$ cat config.mk
export PLATFORM = asap7
export DESIGN_NAME = ethernet_fmc_rst_seq
export DESIGN_NICKNAME = d
export VERILOG_FILES = /design/src/rtl/ethernet_fmc_rst_pkg.sv /design/src/rtl/ethernet_fmc_sync_bit.sv /design/src/rtl/ethernet_fmc_rst_seq.sv
export SDC_FILE = /design/constraint.sdc
export NUM_CORES = 1
export LEC_CHECK = 0
export BUFFER_PORTS_ARGS = -buffer_cell BUFx2_ASAP7_75t_R
export CAP_MARGIN = 15
export CORE_UTILIZATION = 31
export CORNER = BC
export CTS_CLUSTER_SIZE = 24
export DETAILED_ROUTE_END_ITERATION = 6
export PLACE_DENSITY_LB_ADDON = 0.25
export SYNTH_ARGS = -nofsm -noshare
export SYNTH_HDL_FRONTEND = slang
export SYNTH_SLANG_ARGS = --single-unit
$ cat constraint.sdc
# times in ps, capacitances in fF
create_clock -name clk -period 285 [get_ports clk]
set_input_delay 57 -clock clk [delete_from_list [all_inputs] [get_ports clk]]
set_output_delay 57 -clock clk [all_outputs]
set_load 3 [all_outputs]
$ cat src/rtl/ethernet_fmc_rst_pkg.sv
// Shared types and constants for the FMC clock-domain reset sequencer.
package ethernet_fmc_rst_pkg;

  // Sequencer state encoding, also exported on state_o for debug.
  typedef enum logic [2:0] {
    ST_MMCM_RST  = 3'd0,
    ST_WAIT_LOCK = 3'd1,
    ST_STABLE    = 3'd2,
    ST_RELEASE   = 3'd3,
    ST_RUN       = 3'd4
  } rst_state_e;

  localparam int LOSS_CNT_W = 8;
  localparam logic [LOSS_CNT_W-1:0] LOSS_CNT_MAX = '1;

  // Largest of four cycle counts; sizes the single shared phase timer.
  function automatic int max4(input int a, input int b, input int c, input int d);
    int m;
    m = a;
    if (b > m) m = b;
    if (c > m) m = c;
    if (d > m) m = d;
    return m;
  endfunction

endpackage

$ cat src/rtl/ethernet_fmc_sync_bit.sv
// Single-bit synchroniser with parameterised depth; all stages reset to 0.
module ethernet_fmc_sync_bit #(
  parameter int STAGES = 2
) (
  input  logic clk,
  input  logic reset_n,
  input  logic d,
  output logic q
);

  logic [STAGES-1:0] chain;

  // Shift the asynchronous input through the flop chain.
  always_ff @(posedge clk) begin
    if (!reset_n) chain <= '0;
    else          chain <= {chain[STAGES-2:0], d};
  end

  assign q = chain[STAGES-1];

endmodule

$ cat src/rtl/ethernet_fmc_rst_seq.sv
// MMCM reset sequencer: pulses mmcm_reset, waits for a stable lock (retrying
// on timeout), then releases NUM_CH active-low resets in order, bit 0 first.
// Optional lock-loss counter is built when RST_SEQ_LOSS_CNT_EN is defined;
// otherwise lock_loss_cnt is tied to 0.
// Interface note: there is no valid/ready handshake on this block.
// sw_rst_req is a single-cycle pulse, acted on in the cycle it is high
// (except in MMCM_RST, where an attempt is already in progress and it is
// dropped); nothing acknowledges it.
module ethernet_fmc_rst_seq
  import ethernet_fmc_rst_pkg::*;
#(
  parameter int NUM_CH          = 2,
  parameter int SYNC_STAGES     = 2,
  parameter int MMCM_RST_CYCLES = 16,
  parameter int LOCK_TIMEOUT    = 65536,
  parameter int STABLE_CYCLES   = 1024,
  parameter int STAGE_DELAY     = 256
) (
  input  logic                  clk,
  input  logic                  reset_n,
  input  logic                  mmcm_locked,
  input  logic                  sw_rst_req,
  output logic                  mmcm_reset,
  output logic [NUM_CH-1:0]     ch_rst_n,
  output logic                  all_ready,
  output logic [2:0]            state_o,
  output logic                  timeout_err,
  output logic [LOSS_CNT_W-1:0] lock_loss_cnt
);

  localparam logic [2:0] S_MMCM_RST  = ST_MMCM_RST;
  localparam logic [2:0] S_WAIT_LOCK = ST_WAIT_LOCK;
  localparam logic [2:0] S_STABLE    = ST_STABLE;
  localparam logic [2:0] S_RELEASE   = ST_RELEASE;
  localparam logic [2:0] S_RUN       = ST_RUN;

  // One timer serves every phase, so it is sized for the longest one.
  localparam int TMR_MAX = max4(LOCK_TIMEOUT, STABLE_CYCLES, MMCM_RST_CYCLES,
                                NUM_CH * STAGE_DELAY);
  localparam int TMR_W   = $clog2(TMR_MAX) + 1;

  localparam logic [TMR_W-1:0] RST_LAST = TMR_W'(MMCM_RST_CYCLES - 1);
  localparam logic [TMR_W-1:0] TO_LAST  = TMR_W'(LOCK_TIMEOUT - 1);
  localparam logic [TMR_W-1:0] STB_LAST = TMR_W'(STABLE_CYCLES - 1);

  logic              lk;
  logic [2:0]        state, nxt_state;
  logic [TMR_W-1:0]  tmr, nxt_tmr;
  logic [NUM_CH-1:0] ch_q, nxt_ch;
  logic              ready_q, nxt_ready;
  logic              terr_q, nxt_terr;
  logic              lk_abort, sw_abort;

  ethernet_fmc_sync_bit #(.STAGES(SYNC_STAGES)) u_lock_sync (
    .clk     (clk),
    .reset_n (reset_n),
    .d       (mmcm_locked),
    .q       (lk)
  );

  assign lk_abort = !lk && ((state == S_RELEASE) || (state == S_RUN));
  assign sw_abort = sw_rst_req && (state != S_MMCM_RST);

  // Next-state, timer and output decisions; any abort restarts from MMCM_RST.
  always_comb begin
    nxt_state = state;
    nxt_tmr   = tmr + 1'b1;
    nxt_ch    = ch_q;
    nxt_ready = ready_q;
    nxt_terr  = terr_q;
    if (lk_abort || sw_abort) begin
      nxt_state = S_MMCM_RST;
      nxt_tmr   = '0;
      nxt_ch    = '0;
      nxt_ready = 1'b0;
    end else begin
      case (state)
        S_MMCM_RST: begin
          if (tmr == RST_LAST) begin
            nxt_state = S_WAIT_LOCK;
            nxt_tmr   = '0;
          end
        end
        S_WAIT_LOCK: begin
          if (lk) begin
            nxt_state = S_STABLE;
            nxt_tmr   = '0;
          end else if (tmr == TO_LAST) begin
            nxt_state = S_MMCM_RST;
            nxt_tmr   = '0;
            nxt_terr  = 1'b1;
          end
        end
        S_STABLE: begin
          if (!lk) begin
            nxt_state = S_WAIT_LOCK;
            nxt_tmr   = '0;
          end else if (tmr == STB_LAST) begin
            nxt_state = S_RELEASE;
            nxt_tmr   = '0;
          end
        end
        S_RELEASE: begin
          if (&ch_q) begin
            nxt_state = S_RUN;
            nxt_tmr   = tmr;
            nxt_ready = 1'b1;
          end else begin
            for (int i = 0; i < NUM_CH; i++) begin
              if (tmr == TMR_W'((i + 1) * STAGE_DELAY - 1)) nxt_ch[i] = 1'b1;
            end
          end
        end
        S_RUN: begin
          nxt_tmr = tmr;
        end
        default: begin
          nxt_state = S_MMCM_RST;
          nxt_tmr   = '0;
          nxt_ch    = '0;
          nxt_ready = 1'b0;
        end
      endcase
    end
  end

  // Sequencer registers.
  always_ff @(posedge clk) begin
    if (!reset_n) begin
      state   <= S_MMCM_RST;
      tmr     <= '0;
      ch_q    <= '0;
      ready_q <= 1'b0;
      terr_q  <= 1'b0;
    end else begin
      state   <= nxt_state;
      tmr     <= nxt_tmr;
      ch_q    <= nxt_ch;
      ready_q <= nxt_ready;
      terr_q  <= nxt_terr;
    end
  end

`ifdef RST_SEQ_LOSS_CNT_EN
  logic [LOSS_CNT_W-1:0] loss_q;

  // Count lock losses in RELEASE/RUN, saturating at the top value.
  always_ff @(posedge clk) begin
    if (!reset_n)                                 loss_q <= '0;
    else if (lk_abort && (loss_q != LOSS_CNT_MAX)) loss_q <= loss_q + 1'b1;
  end

  assign lock_loss_cnt = loss_q;
`else
  assign lock_loss_cnt = '0;
`endif

  assign mmcm_reset  = (state == S_MMCM_RST);
  assign ch_rst_n    = ch_q;
  assign all_ready   = ready_q;
  assign state_o     = state;
  assign timeout_err = terr_q;

endmodule
# Word level (Yosys, flattened, before mapping)
# Index checks and enable logic that the tools add are counted.
# op_classes
n_addsub	1
n_eq_ne	16
bitwise	5
n_mux	20
n_reduce_logical	16
# ops
cell	count
$mux 17	6
$pmux 17 s5	1
$mux 3	6
$add 17x1->17 const B	1
$eq 17x10->1 const B	1
$eq 17x16->1 const B	1
$eq 17x4->1 const B	1
$eq 17x8->1 const B	1
$eq 17x9->1 const B	1
$pmux 3 s5	1
$ne 2x1->1 const B	4
$eq 3x2->1 const B	2
$reduce_and 2->1	3
$reduce_and 3->1	2
$not 1->1	5
$reduce_and 5->1	1
$pmux 2 s2	1
$reduce_and 4->1	1
$reduce_or 4->1	1
$eq 3x1->1 const B	1
$eq 3x3->1 const B	1
$logic_not 3->1	1
$mux 1	3
$ne 3x2->1 const B	1
9 further kinds	11
# word_totals
output_inout_bits	16
wordCells	65
regBits	26
inputBits	4

# Depth between registers and ports, before layout
# Gate-level depths: netlist of the first run.
# depth
word_depth	6
ltp_mapped	9
depth_no_buf	8

# Hierarchy
# A second synthesis of the first run with hierarchy kept.
# unflattened
cells_unflattened	197
hier_area_um2	23.751
# by_module_without_submodules
module	seq_area_each_um2	instances	area_per_inst_um2	cells_each
ethernet_fmc_rst_seq	6.998	1	22.774	191
ethernet_fmc_sync_bit	0.583	1	0.977	6

# Worst setup path after synthesis of the first run
# No wires, ideal clock.
# synth_path
path_kind	flip-flop to flip-flop
start	reg tmr[0]
end	reg tmr[11]
path_buffers	1
period_less_slack_ps	253.8
stages_incl_launch_ff	9
setup_time_ps	15.0
t_arrival_ps	238.8
required_ps	270.0
slack_ps	31.2
path_cell_list	DFFHQNx1 -> OR4x2 -> NOR2x2 -> AOI211x1 -> AO21x2 -> OAI22x1 -> BUFx6f -> AO22x1 -> OA21x2
# synth_via
elab_chain_cells	4
word_cells_on_any_way	11
cone_classes	1 x add/sub; 3 x eq/ne; 7 x mux
# synth_lines
item	line_no	rtl
start, declared	ethernet_fmc_rst_seq.sv:48	logic [TMR_W-1:0] tmr, nxt_tmr;
start signal, assigned	ethernet_fmc_rst_seq.sv:137	tmr <= nxt_tmr;
$add 17x1->17 (tied with other cells)	ethernet_fmc_rst_seq.sv:67	nxt_tmr = tmr + 1'b1;
$mux 17, on equally long branches	ethernet_fmc_rst_seq.sv:98, ethernet_fmc_rst_seq.sv:88	
$mux 17, on equally long branches	ethernet_fmc_rst_seq.sv:95, ethernet_fmc_rst_seq.sv:85	
$pmux 17 s5 (*)	ethernet_fmc_rst_seq.sv:77	case (state)
# Every way passes the cells marked *; elsewhere a longest branch is shown, timed or not. The select of a mux whose other input is x is not followed.
# A chain may end at the register's enable or synchronous reset.

# Worst setup path in the final report of the first run
# layout_path
start	reg tmr[1]
end	reg tmr[2]
# The elaborated chain is that of the path after synthesis.

==> metrics.md, run 1 <==
| Metric | Value |
|---|---|
| Die width | 10.6 µm |
| Clock skew | 4.59 ps |
| Setup repair bufs after CTS | 0 |
| Min setup slack post-route | 29.9 ps |
| Pre-antenna DRT Iters | 2 |
| Crit path DAT | 295 ps |
| Reg2reg start | tmr[1] |
| Slew @ Worst Pin | 54.1 ps |
| Sequential area share after synthesis | 33.4% |
| Slowest Stage Delay on Critical Path | 50 ps |
| Port Buf Inserts | 11 |
| Non-Filler Instances | 267 |
| Clk pwr share | 21.6% |
| Post-synth cell types | 34 |
| Crit-path cells | OR4x2 -> OR3x2 -> OR4x1 -> AO22x1 -> NOR2x1 -> AOI21x1 -> OA211x2 |
| CTS Sinks | 26 |
| First-pass GRT wire length | 710 µm |
| # resized after CTS | 0 |
| Die height | 10.6 µm |
| Clock transition at path regs | 34 ps |
| Vias per cell | 6.33 |
| Net count, final | 211 |
| Final setup TNS | 0 ps |
| Switching Share | 30.6% |
| Leak Pwr | 16.1 nW |
| CTS Hold Bufs | 0 |
| Initial Util | 32.0% |
| Sequential Power Share | 55.8% |
| Synthesized netlist cell count | 188 |
| Hold WC Path Type | input port to flip-flop |
| Fin. max-slew vios | 0 |
| Crit-path slowest cell | DFFHQNx1 |
| Setup crit end | tmr[2] |
| Core Region | 71.0 µm² |
| Initial DRC count | 15 |
| Routed wire per std cell | 1.63 µm |
| Clock root buffer | BUFx2 |
| Maximum VDD drop | 2.90 mV |
| Crit path launch | tmr[1] |
| Critical Path RT | 325 ps |
| Pwr per Cell Area | 10,500 nW/µm² |
| Fin crit share | 89.5% |
| Gr usage total | 4.92% |
| Startpoint type of the worst setup path | flip-flop |
| Number of max-cap violations | 0 |
| DIE AREA | 111 µm² |
| GR Overflow Total | 0 |
| Status | finished, final reports clean |
| Combinational power share | 22.6% |
| WS Path Type | flip-flop to flip-flop |
| Inst Count DP | 264 |
| DP HPWL | 322 µm |
| Dpl ws | 26.8 ps |
| CTS tree | built |
| Final Hold Viols | 0 |
| Vias in the first global route | 1,575 |
| Share of layout cells above drive strength 1 | 31.2% |
| CTS H-tree depth | 1 |
| Hold Slack | 27.0 ps |
| R2r endpoint | tmr[2] |
| Vias | 1,691 |
| Largest net degree at the start of global routing | 14 |
| Unrepaired setup endpoints after global routing | no |
| Final wirelength | 435 µm |
| Crit end category | flip-flop |
| Synth Warn # | 1 |
| Post-synthesis register bit count | 26 |
| Clock Latency Late Sink | 38 ps |
| Cell Rows | 31 |
| Net Switching | 0.0818 mW |
| Slew Limit Headroom | 83.1% |
| TritonCTS Buffers | 3 |
| WL M2 | 191 µm |
| Final Setup Violations | 0 |
| WL M4 | 30 µm |
| Io pins | 20 |
| Longest Clk Path Bufs | 2 |
| Internal | 0.185 mW |
| Register-to-register setup slack | 30 ps |
| Area grow syn2layout | 11.8% |
| Post-Syn Area | 22.7 µm² |
| R2R cell count | 7 |
| Crit-path max FO | 7 |
| Antenna Nets Post-Route | 0 |
| Gpl congestion | 0.514 |
| Crit path time final | 255 ps |
| Syn Area/Cell | 0.121 µm² |
| M3 WL | 200 µm |
| DRC | 0 |
| Ant diodes | 0 |
| Fmax | 3.92 GHz |
| Power Total | 0.267 mW |
[routing by layer]
layer / track usage (%) / part of all wire [%] / up-vias
M7: 0 / 0 / -
M6: 0 / 0 / 0
M5: 1.37 / 2.8 / 0
M4: 1.57 / 6.9 / 11
M3: 9.50 / 46 / 70
M2: 11.5 / 44 / 929
M1: - / - / 681
[state kept, by name, summed over array words and instances, names as in the netlist]
signal and flops:
tmr 17, state_o 3, ch_rst_n 2, u_lock_sync.chain 2
all_ready 1, timeout_err 1
[cell families after synthesis]
kind of cell | share of synthesized area (%)
buffers and inverters | 10.5
other | 0.193
XOR/XNOR | 0.707
AND/OR/NAND/NOR | 30.3
AO/OA/AOI/OAI | 24.9
flip-flops | 33.4
[Yosys cell counts]
library cell / instances / area share [%]
DFFHQNx1: 26 / 33
INVx1: 20 / 3.9
AND3x1: 17 / 6.6
AO21x1: 14 / 5.4
NOR2x1: 11 / 4.2
BUFx2: 9 / 2.9
OA21x2: 8 / 3.6
NAND2x1: 7 / 2.7
OAI21x1: 7 / 3.6
AO22x1: 6 / 3.5
OR3x1: 6 / 2.3
OR4x1: 5 / 2.2
AND4x1: 4 / 1.8
AOI21x1: 4 / 2.1
BUFx6f: 4 / 2.6
OA211x2: 4 / 2.1
OR2x2: 4 / 1.5
OR3x2: 4 / 1.8
AND2x2: 3 / 1.2
AO21x2: 3 / 1.3
INVx2: 3 / 0.77
OR4x2: 3 / 1.5
OR5x1: 3 / 1.5
OAI22x1: 2 / 1.3
OR2x4: 2 / 1.0
AND4x2: 1 / 0.51
AO221x2: 1 / 0.71
AOI211x1: 1 / 0.77
BUFx3: 1 / 0.39
NAND2x2: 1 / 0.64
NOR2x2: 1 / 0.64
OA22x2: 1 / 0.64
TIELOx1: 1 / 0.19
XNOR2x2: 1 / 0.71
[cell type report]
type | instances | area, µm²
tie cells | 8 | 0.350
multi-input cells | 124 | 12.7
clock buffers | 3 | 0.219
inverters | 23 | 1.05
flip-flops and latches | 26 | 7.58
fillers | 386 | 45.6
repair buffers | 21 | 1.68
well taps | 62 | 1.81
[metrics by stage]
stage / cell area, µm² / utilization [%]
floorplan: 23.0 / -
global placement: 25.2 / 35.4
detailed placement: 25.2 / 35.4
CTS: 25.4 / 35.8
global route: 25.4 / 35.8
finish: 25.4 / 35.8
[worst min path at each step]
stage / startpoint / end / slack (ps) / cells after the start
2_1_floorplan: u_lock_sync.chain[0] / u_lock_sync.chain[1] / 33 / 1
3_3_place_gp: u_lock_sync.chain[0] / u_lock_sync.chain[1] / 33 / 1
3_5_place_dp: u_lock_sync.chain[0] / u_lock_sync.chain[1] / 33 / 1
4_1_cts: mmcm_locked / u_lock_sync.chain[0] / 26 / 2
5_1_grt: mmcm_locked / u_lock_sync.chain[0] / 25 / 2
6_report: mmcm_locked / u_lock_sync.chain[0] / 27 / 2
[worst max-delay path, delay by kind of cell, from the launching register on]
family	cells	cell delay [ps]
flip-flops	1	50
AO/OA/AOI/OAI	3	79
AND/OR/NAND/NOR	4	123
[cells in the final DEF, fill, tap and decap left out, drive strengths merged]
master and count:
NOR2 12, OR2 6, AOI211 1, AO221 1
NAND2 8, OA22 1, INV 23, XNOR2 1
OAI21 7, OR3 10, AO22 6, AND3 17
OA211 4, OR5 3, DFFHQN 26, TIELO 8
BUF 24, AND4 5, AND2 3, AO21 17
AOI21 4, OA21 8, OAI22 2, OR4 8
[power by group through the flow]
stage               registers [mW]  clock network [mW]  logic, mW
floorplan                    0.155                   0     0.0545
global placement             0.155                   0     0.0607
detailed placement           0.155                   0     0.0603
CTS                          0.149              0.0598     0.0605
global route                 0.150              0.0623     0.0635
finish                       0.149              0.0576     0.0604
Power figures use the tool's default switching activity.
==> run 2, diff against run 1 <==
--- a/config.mk
+++ b/config.mk
@@ -14,4 +14,6 @@
 export PLACE_DENSITY_LB_ADDON = 0.25
 export SYNTH_ARGS = -nofsm -noshare
 export SYNTH_HDL_FRONTEND = slang
+export SYNTH_HIERARCHICAL = 1
+export SYNTH_MINIMUM_KEEP_SIZE = 0
 export SYNTH_SLANG_ARGS = --single-unit
==> run 2 against run 1 <==
  * Clock power increased by 11%
  * Area after synthesis increased by 4.7%
  * Sequential power increased by 14%
  * Largest cell class unchanged
  * Die area increased by 3.8%
  * Highest routed layer unchanged
  * Global-route usage decreased by 0.23 points
  * Fmax decreased by 4.6%
  * Largest power group is now combinational cells
  * Combinational power increased to 2.9 times the previous value
  * First-iteration DRC count increased to 3.3 times the previous value
==> metrics.md, run 2 <==
| Metric | Value |
|---|---|
| Gr usage total | 4.69% |
| WS Path Type | flip-flop to flip-flop |
| WHS Endpoint | u_lock_sync/chain[0] |
| Synth Warn # | 33 |
| Hold path depth | 2 |
| Commonest non-fill, non-tap cell in the layout | DFFHQNx1 |
| Net Switching | 0.163 mW |
| Synth top area share | 31.9% |
| GR Util M2 | 10.8% |
| # resized after CTS | 0 |
| R2r endpoint | tmr[5] |
| Net count, final | 211 |
| Pwr per Cell Area | 15,800 nW/µm² |
| Top-count cell post-synth | DFFHQNx1 |
| Most used DFF post-synth | DFFHQNx1 |
| Syn Area/Cell | 0.121 µm² |
| Core Region | 75.1 µm² |
| Async set-reset flop share out of synthesis | 0% |
| Number of max-cap violations | 0 |
| Slew Limit Headroom | 75.0% |
| Critical Path RT | 326 ps |
| DRC | 0 |
| Synth area leader | DFFHQNx1 |
| DP HPWL | 318 µm |
| Synthesized netlist cell count | 197 |
| CTS Sinks | 26 |
| CTS H-tree depth | 1 |
| Crit end category | flip-flop |
| Area grow syn2layout | 9.51% |
| Io pins | 20 |
| Filler Cell Count | 366 |
| Sequential area share after synthesis | 31.9% |
| Unrepaired setup endpoints after global routing | no |
| M3 GRT Util | 9.00% |
| DIE AREA | 116 µm² |
| CTS Hold Bufs | 0 |
| Switching Share | 39.8% |
| Initial DRC count | 49 |
| Max reg flops | 17 |
| Ant diodes | 0 |
| Share of layout cells above drive strength 1 | 41.3% |
| Final wirelength | 435 µm |
| Post-synth cell types | 32 |
| Sequential Power Share | 41.3% |
| Clock transition at path regs | 36 ps |
| Gpl congestion | 0.532 |
| Most frequent cells in the layout | DFFHQNx1 (26), INVx1 (20), OA21x2 (18) |
| Die height | 10.8 µm |
| GR Overflow Total | 0 |
| Final setup TNS | 0 ps |
| Crit path time final | 267 ps |
| R2R cell count | 6 |
| Area contributors post-synth | DFFHQNx1 (32%), OA21x2 (7.7%), OA211x2 (5.9%) |
| Longest Clk Path Bufs | 2 |
| Fmax | 3.74 GHz |
| Non-Filler Instances | 270 |
| Port Buf Inserts | 11 |
| Inst Count DP | 266 |
| Setup repair bufs after CTS | 0 |
| Vias | 1,674 |
| Clock Latency Late Sink | 40 ps |
| Fin crit share | 93.8% |
| Internal | 0.247 mW |
| Vias per cell | 6.20 |
| Largest net degree at the start of global routing | 16 |
| Reg with most FFs | tmr |
| Antenna Nets Post-Route | 0 |
| Die width | 10.8 µm |
| Fin. max-slew vios | 0 |
| Cell Rows | 32 |
| Slew @ Worst Pin | 80.2 ps |
| Post-synthesis register bit count | 26 |
| M4 Track Usage GR | 1.47% |
| Vias in the first global route | 1,478 |
| CTS tree | built |
| Grt peak-use layer | M2 |
| Status | finished, final reports clean |
| Crit-path max FO | 13 |
| Hold Slack | 27.3 ps |
| Reg2reg start | tmr[1] |
| Final Hold Viols | 0 |
| Clock skew | 3.72 ps |
| Hold WC Path Type | input port to flip-flop |
| TritonCTS Buffers | 3 |
| Post-Syn Area | 23.8 µm² |
| Register-to-register setup slack | 18 ps |
| Initial Util | 31.6% |
| Worst hold start | mmcm_locked |
| First-pass GRT wire length | 680 µm |
| Startpoint type of the worst setup path | flip-flop |
| Crit path DAT | 308 ps |
| Leak Pwr | 16.8 nW |
| Maximum VDD drop | 2.47 mV |
| Routed wire per std cell | 1.61 µm |
| Clock root buffer | BUFx2 |
| Clk pwr share | 15.5% |
| Final Setup Violations | 0 |
| Pre-antenna DRT Iters | 3 |
| Commonest cells post-synth | DFFHQNx1 (26), INVx1 (20), OA21x2 (18) |
| Combinational power share | 43.1% |
-- run 2: changes by cell type after synthesis, moves of 6 or more --
cell	before	now
AO21x1	14	3
BUFx2	9	17
AND3x1	17	7
AO22x1	6	0
OA211x2	4	12
AND2x2	3	14
OA21x2	8	18
-- run 2: metal layers --
metal  vias to the layer above  wire length (µm)
M7                           -                 0
M6                           0                 0
M5                           0                16
M4                          13                25
M3                          77               201
M2                         896               192
M1                         688                 -
-- run 2: cell type report --
type	count	area [µm²]	share of cell area, %
tie cells	8	0.350	1.35
clock inverters	1	0.0729	0.280
repair buffers	17	1.33	5.10
well taps	64	1.87	7.17
inverters	21	0.933	3.59
flip-flops and latches	26	7.58	29.1
multi-input cells	130	13.7	52.5
clock buffers	3	0.219	0.841
-- run 2: power by group through the flow --
| stage | clock network, mW | registers [mW] | logic (mW) |
|---|---|---|---|
| 2_1_floorplan | 0 | 0.170 | 0.165 |
| 3_3_place_gp | 0 | 0.175 | 0.178 |
| 3_5_place_dp | 0 | 0.175 | 0.176 |
| 4_1_cts | 0.0656 | 0.170 | 0.177 |
| 5_1_grt | 0.0678 | 0.170 | 0.185 |
| 6_report | 0.0637 | 0.170 | 0.177 |
-- run 2: logic make-up (layout without fill, tap and decap cells) --
group           Yosys count  count (layout)  synth area share (%)
simple gates             82              82                  34.2
compound gates           44              44                  20.6
buf+inv                  40              42                  10.4
flops                    26              26                  31.9
xor+xnor                  4               4                  2.70
other cells               1               8                 0.184
-- run 2: how the worst max path moves through the flow --
stage | to | startpoint | slack [ps]
finish | tmr[5] | tmr[1] | 18
floorplan | tmr[6] | tmr[1] | 25
global route | tmr[6] | tmr[1] | 11
CTS | tmr[5] | tmr[1] | 18
global placement | tmr[4] | tmr[1] | 22
detailed placement | tmr[4] | tmr[1] | 18
-- run 2: worst max-delay path: stages (launching register included) --
cell and delay [ps]:
DFFHQNx1 51, OR4x2 43, OR5x1 46, OA21x2 25, OR4x2 47, OA211x2 37, OA21x2 17
-- run 2: metrics by stage --
stage | utilization, % | instance area, µm² | setup slack (ps) | total power [mW]
2_1_floorplan | - | 24.1 | 24.9 | 0.335
3_3_place_gp | 34.2 | 25.7 | 21.6 | 0.353
3_5_place_dp | 34.2 | 25.7 | 18.3 | 0.351
4_1_cts | 34.6 | 26.0 | 17.6 | 0.412
5_1_grt | 34.6 | 26.0 | 11.5 | 0.423
6_report | 34.6 | 26.0 | 17.7 | 0.410
==> run 3, diff against run 2 <==
--- a/config.mk
+++ b/config.mk
@@ -5,15 +5,14 @@
 export SDC_FILE = /design/constraint.sdc
 export NUM_CORES = 1
 export LEC_CHECK = 0
-export BUFFER_PORTS_ARGS = -buffer_cell BUFx2_ASAP7_75t_R
 export CAP_MARGIN = 15
+export CORE_ASPECT_RATIO = 0.8
 export CORE_UTILIZATION = 31
 export CORNER = BC
 export CTS_CLUSTER_SIZE = 24
 export DETAILED_ROUTE_END_ITERATION = 6
+export DONT_BUFFER_PORTS = 1
 export PLACE_DENSITY_LB_ADDON = 0.25
 export SYNTH_ARGS = -nofsm -noshare
 export SYNTH_HDL_FRONTEND = slang
-export SYNTH_HIERARCHICAL = 1
-export SYNTH_MINIMUM_KEEP_SIZE = 0
 export SYNTH_SLANG_ARGS = --single-unit
==> run 3 against run 2 <==
  * Worst hold slack got worse by 13 ps
  * Total power is 33% lower
  * Global-route usage up 0.27 points
  * Flip-flop and latch count stayed put
  * Via count decreased by 0.96%
  * Highest routed layer unchanged
  * Non-clock buffer count is 4 lower
  * Largest power group is now registers
==> metrics.md, run 3 (synthesis results as in run 1) <==
| Metric | Value |
|---|---|
| Status | finished, final reports clean |
| Initial Util | 31.6% |
| CTS Sinks | 26 |
| Die height | 9.65 µm |
| Clock transition at path regs | 32 ps |
| Slew @ Worst Pin | 40.1 ps |
| Final Hold Viols | 0 |
| Final Setup Violations | 0 |
| Pre-antenna DRT Iters | 2 |
| CTS tree | built |
| Ant diodes | 0 |
| Gpl congestion | 0.545 |
| WL M4 | 38 µm |
| Commonest non-fill, non-tap cell in the layout | DFFHQNx1 |
| Fmax | 3.95 GHz |
| Clock skew | 4.20 ps |
| M3 WL | 175 µm |
| Leak Pwr | 15.8 nW |
| Slew Limit Headroom | 87.5% |
| WL M2 | 198 µm |
| CTS H-tree depth | 1 |
| Routed wire per std cell | 1.68 µm |
| Startpoint type of the worst setup path | flip-flop |
| Initial DRC count | 37 |
| WS Path Type | flip-flop to flip-flop |
| Number of max-cap violations | 0 |
| Vias per cell | 6.53 |
| Non-Filler Instances | 254 |
| Gr usage total | 4.96% |
| Pwr per Cell Area | 11,000 nW/µm² |
| Setup repair bufs after CTS | 0 |
| Final setup TNS | 0 ps |
| TritonCTS Buffers | 3 |
| Crit-path max FO | 11 |
| DRC | 0 |
| Longest Clk Path Bufs | 2 |
| Clock Latency Late Sink | 38 ps |
| Io pins | 20 |
| Share of layout cells above drive strength 1 | 28.8% |
| Clock root buffer | BUFx2 |
| GR Overflow Total | 0 |
| Antenna Nets Post-Route | 0 |
| Critical Path RT | 314 ps |
| Cell Rows | 28 |
| Core Region | 71.9 µm² |
| CTS Hold Bufs | 0 |
| First-pass GRT wire length | 702 µm |
| # resized after CTS | 0 |
| Fin crit share | 88.9% |
| Highest Signal Layer | M5 |
| Crit path DAT | 283 ps |
| Crit end category | flip-flop |
| Net count, final | 203 |
| Die width | 11.6 µm |
| Most frequent cells in the layout | DFFHQNx1 (26), INVx1 (20), AND3x1 (17) |
| Inst Count DP | 250 |
| Reg with most FFs | tmr |
| Maximum VDD drop | 3.01 mV |
| Fin. max-slew vios | 0 |
| DP HPWL | 340 µm |
| Crit path time final | 253 ps |
| Port Buf Inserts | 0 |
| Final wirelength | 427 µm |
| Max reg flops | 17 |
| Area grow syn2layout | 9.19% |
| Unrepaired setup endpoints after global routing | no |
| Hold WC Path Type | input port to flip-flop |
| DIE AREA | 112 µm² |
| Vias | 1,658 |
| Vias in the first global route | 1,499 |
| Largest net degree at the start of global routing | 15 |
==> run 3: cell types whose count changed in the layout (fill, tap and decap cells not counted), moves of 4 or more <==
cell and change:
OR3x2 +4, AO22x1 +6, AND3x1 +10, AND2x2 -11
BUFx2 -11, OA21x2 -10, BUFx3 +7, OA211x2 -8
NOR3x1 -4, AO21x1 +11
==> run 3: layer usage <==
metal | track usage (%) | up-vias
M1 | - | 666
M2 | 12.5 | 896
M3 | 8.55 | 82
M4 | 1.78 | 14
M5 | 1.37 | 0
M6 | 0 | 0
M7 | 0 | -
==> run 3: worst paths after layout <==
path	from	depth (start not counted)	to	slack, ps
setup / recovery	tmr[5]	8	tmr[7]	32
hold / removal	reset_n	1	timeout_err	15
setup reg to reg	tmr[5]	8	tmr[7]	32
hold reg to reg	u_lock_sync.chain[0]	1	u_lock_sync.chain[1]	34
==> run 3: area by class of cell <==
cell class | count | area (µm²)
multi-input cells | 124 | 12.7
flip-flops and latches | 26 | 7.58
tie cells | 8 | 0.350
inverters | 23 | 1.05
well taps | 56 | 1.63
repair buffers | 13 | 1.14
clock buffers | 4 | 0.335
fillers | 358 | 47.1
==> run 3: power breakdown <==
group / switching, mW / internal [mW] / total [mW]
sequential: 0.00426 / 0.145 / 0.149
clock: 0.0420 / 0.0229 / 0.0649
combinational: 0.0340 / 0.0253 / 0.0593
==> run 3: critical path, stage by stage, from the launching register on <==
cell,delay (ps)
DFFHQNx1,56
NAND2x1,9
OR5x1,32
OR5x1,38
AO21x2,24
OAI22x1,21
BUFx3,25
OR5x1,20
AND3x1,17
==> run 3: metrics by stage <==
step | power, mW | instance area (µm²) | util, % | hold WS [ps] | setup slack (ps)
3_3_place_gp | 0.214 | 24.4 | 34.0 | 32.9 | 29.8
4_1_cts | 0.276 | 24.8 | 34.5 | 13.1 | 31.6
6_report | 0.273 | 24.8 | 34.5 | 14.7 | 31.7
5_1_grt | 0.281 | 24.8 | 34.5 | 12.0 | 24.2
2_1_floorplan | 0.210 | 23.0 | - | 32.7 | 31.2
3_5_place_dp | 0.214 | 24.4 | 34.0 | 33.3 | 32.2
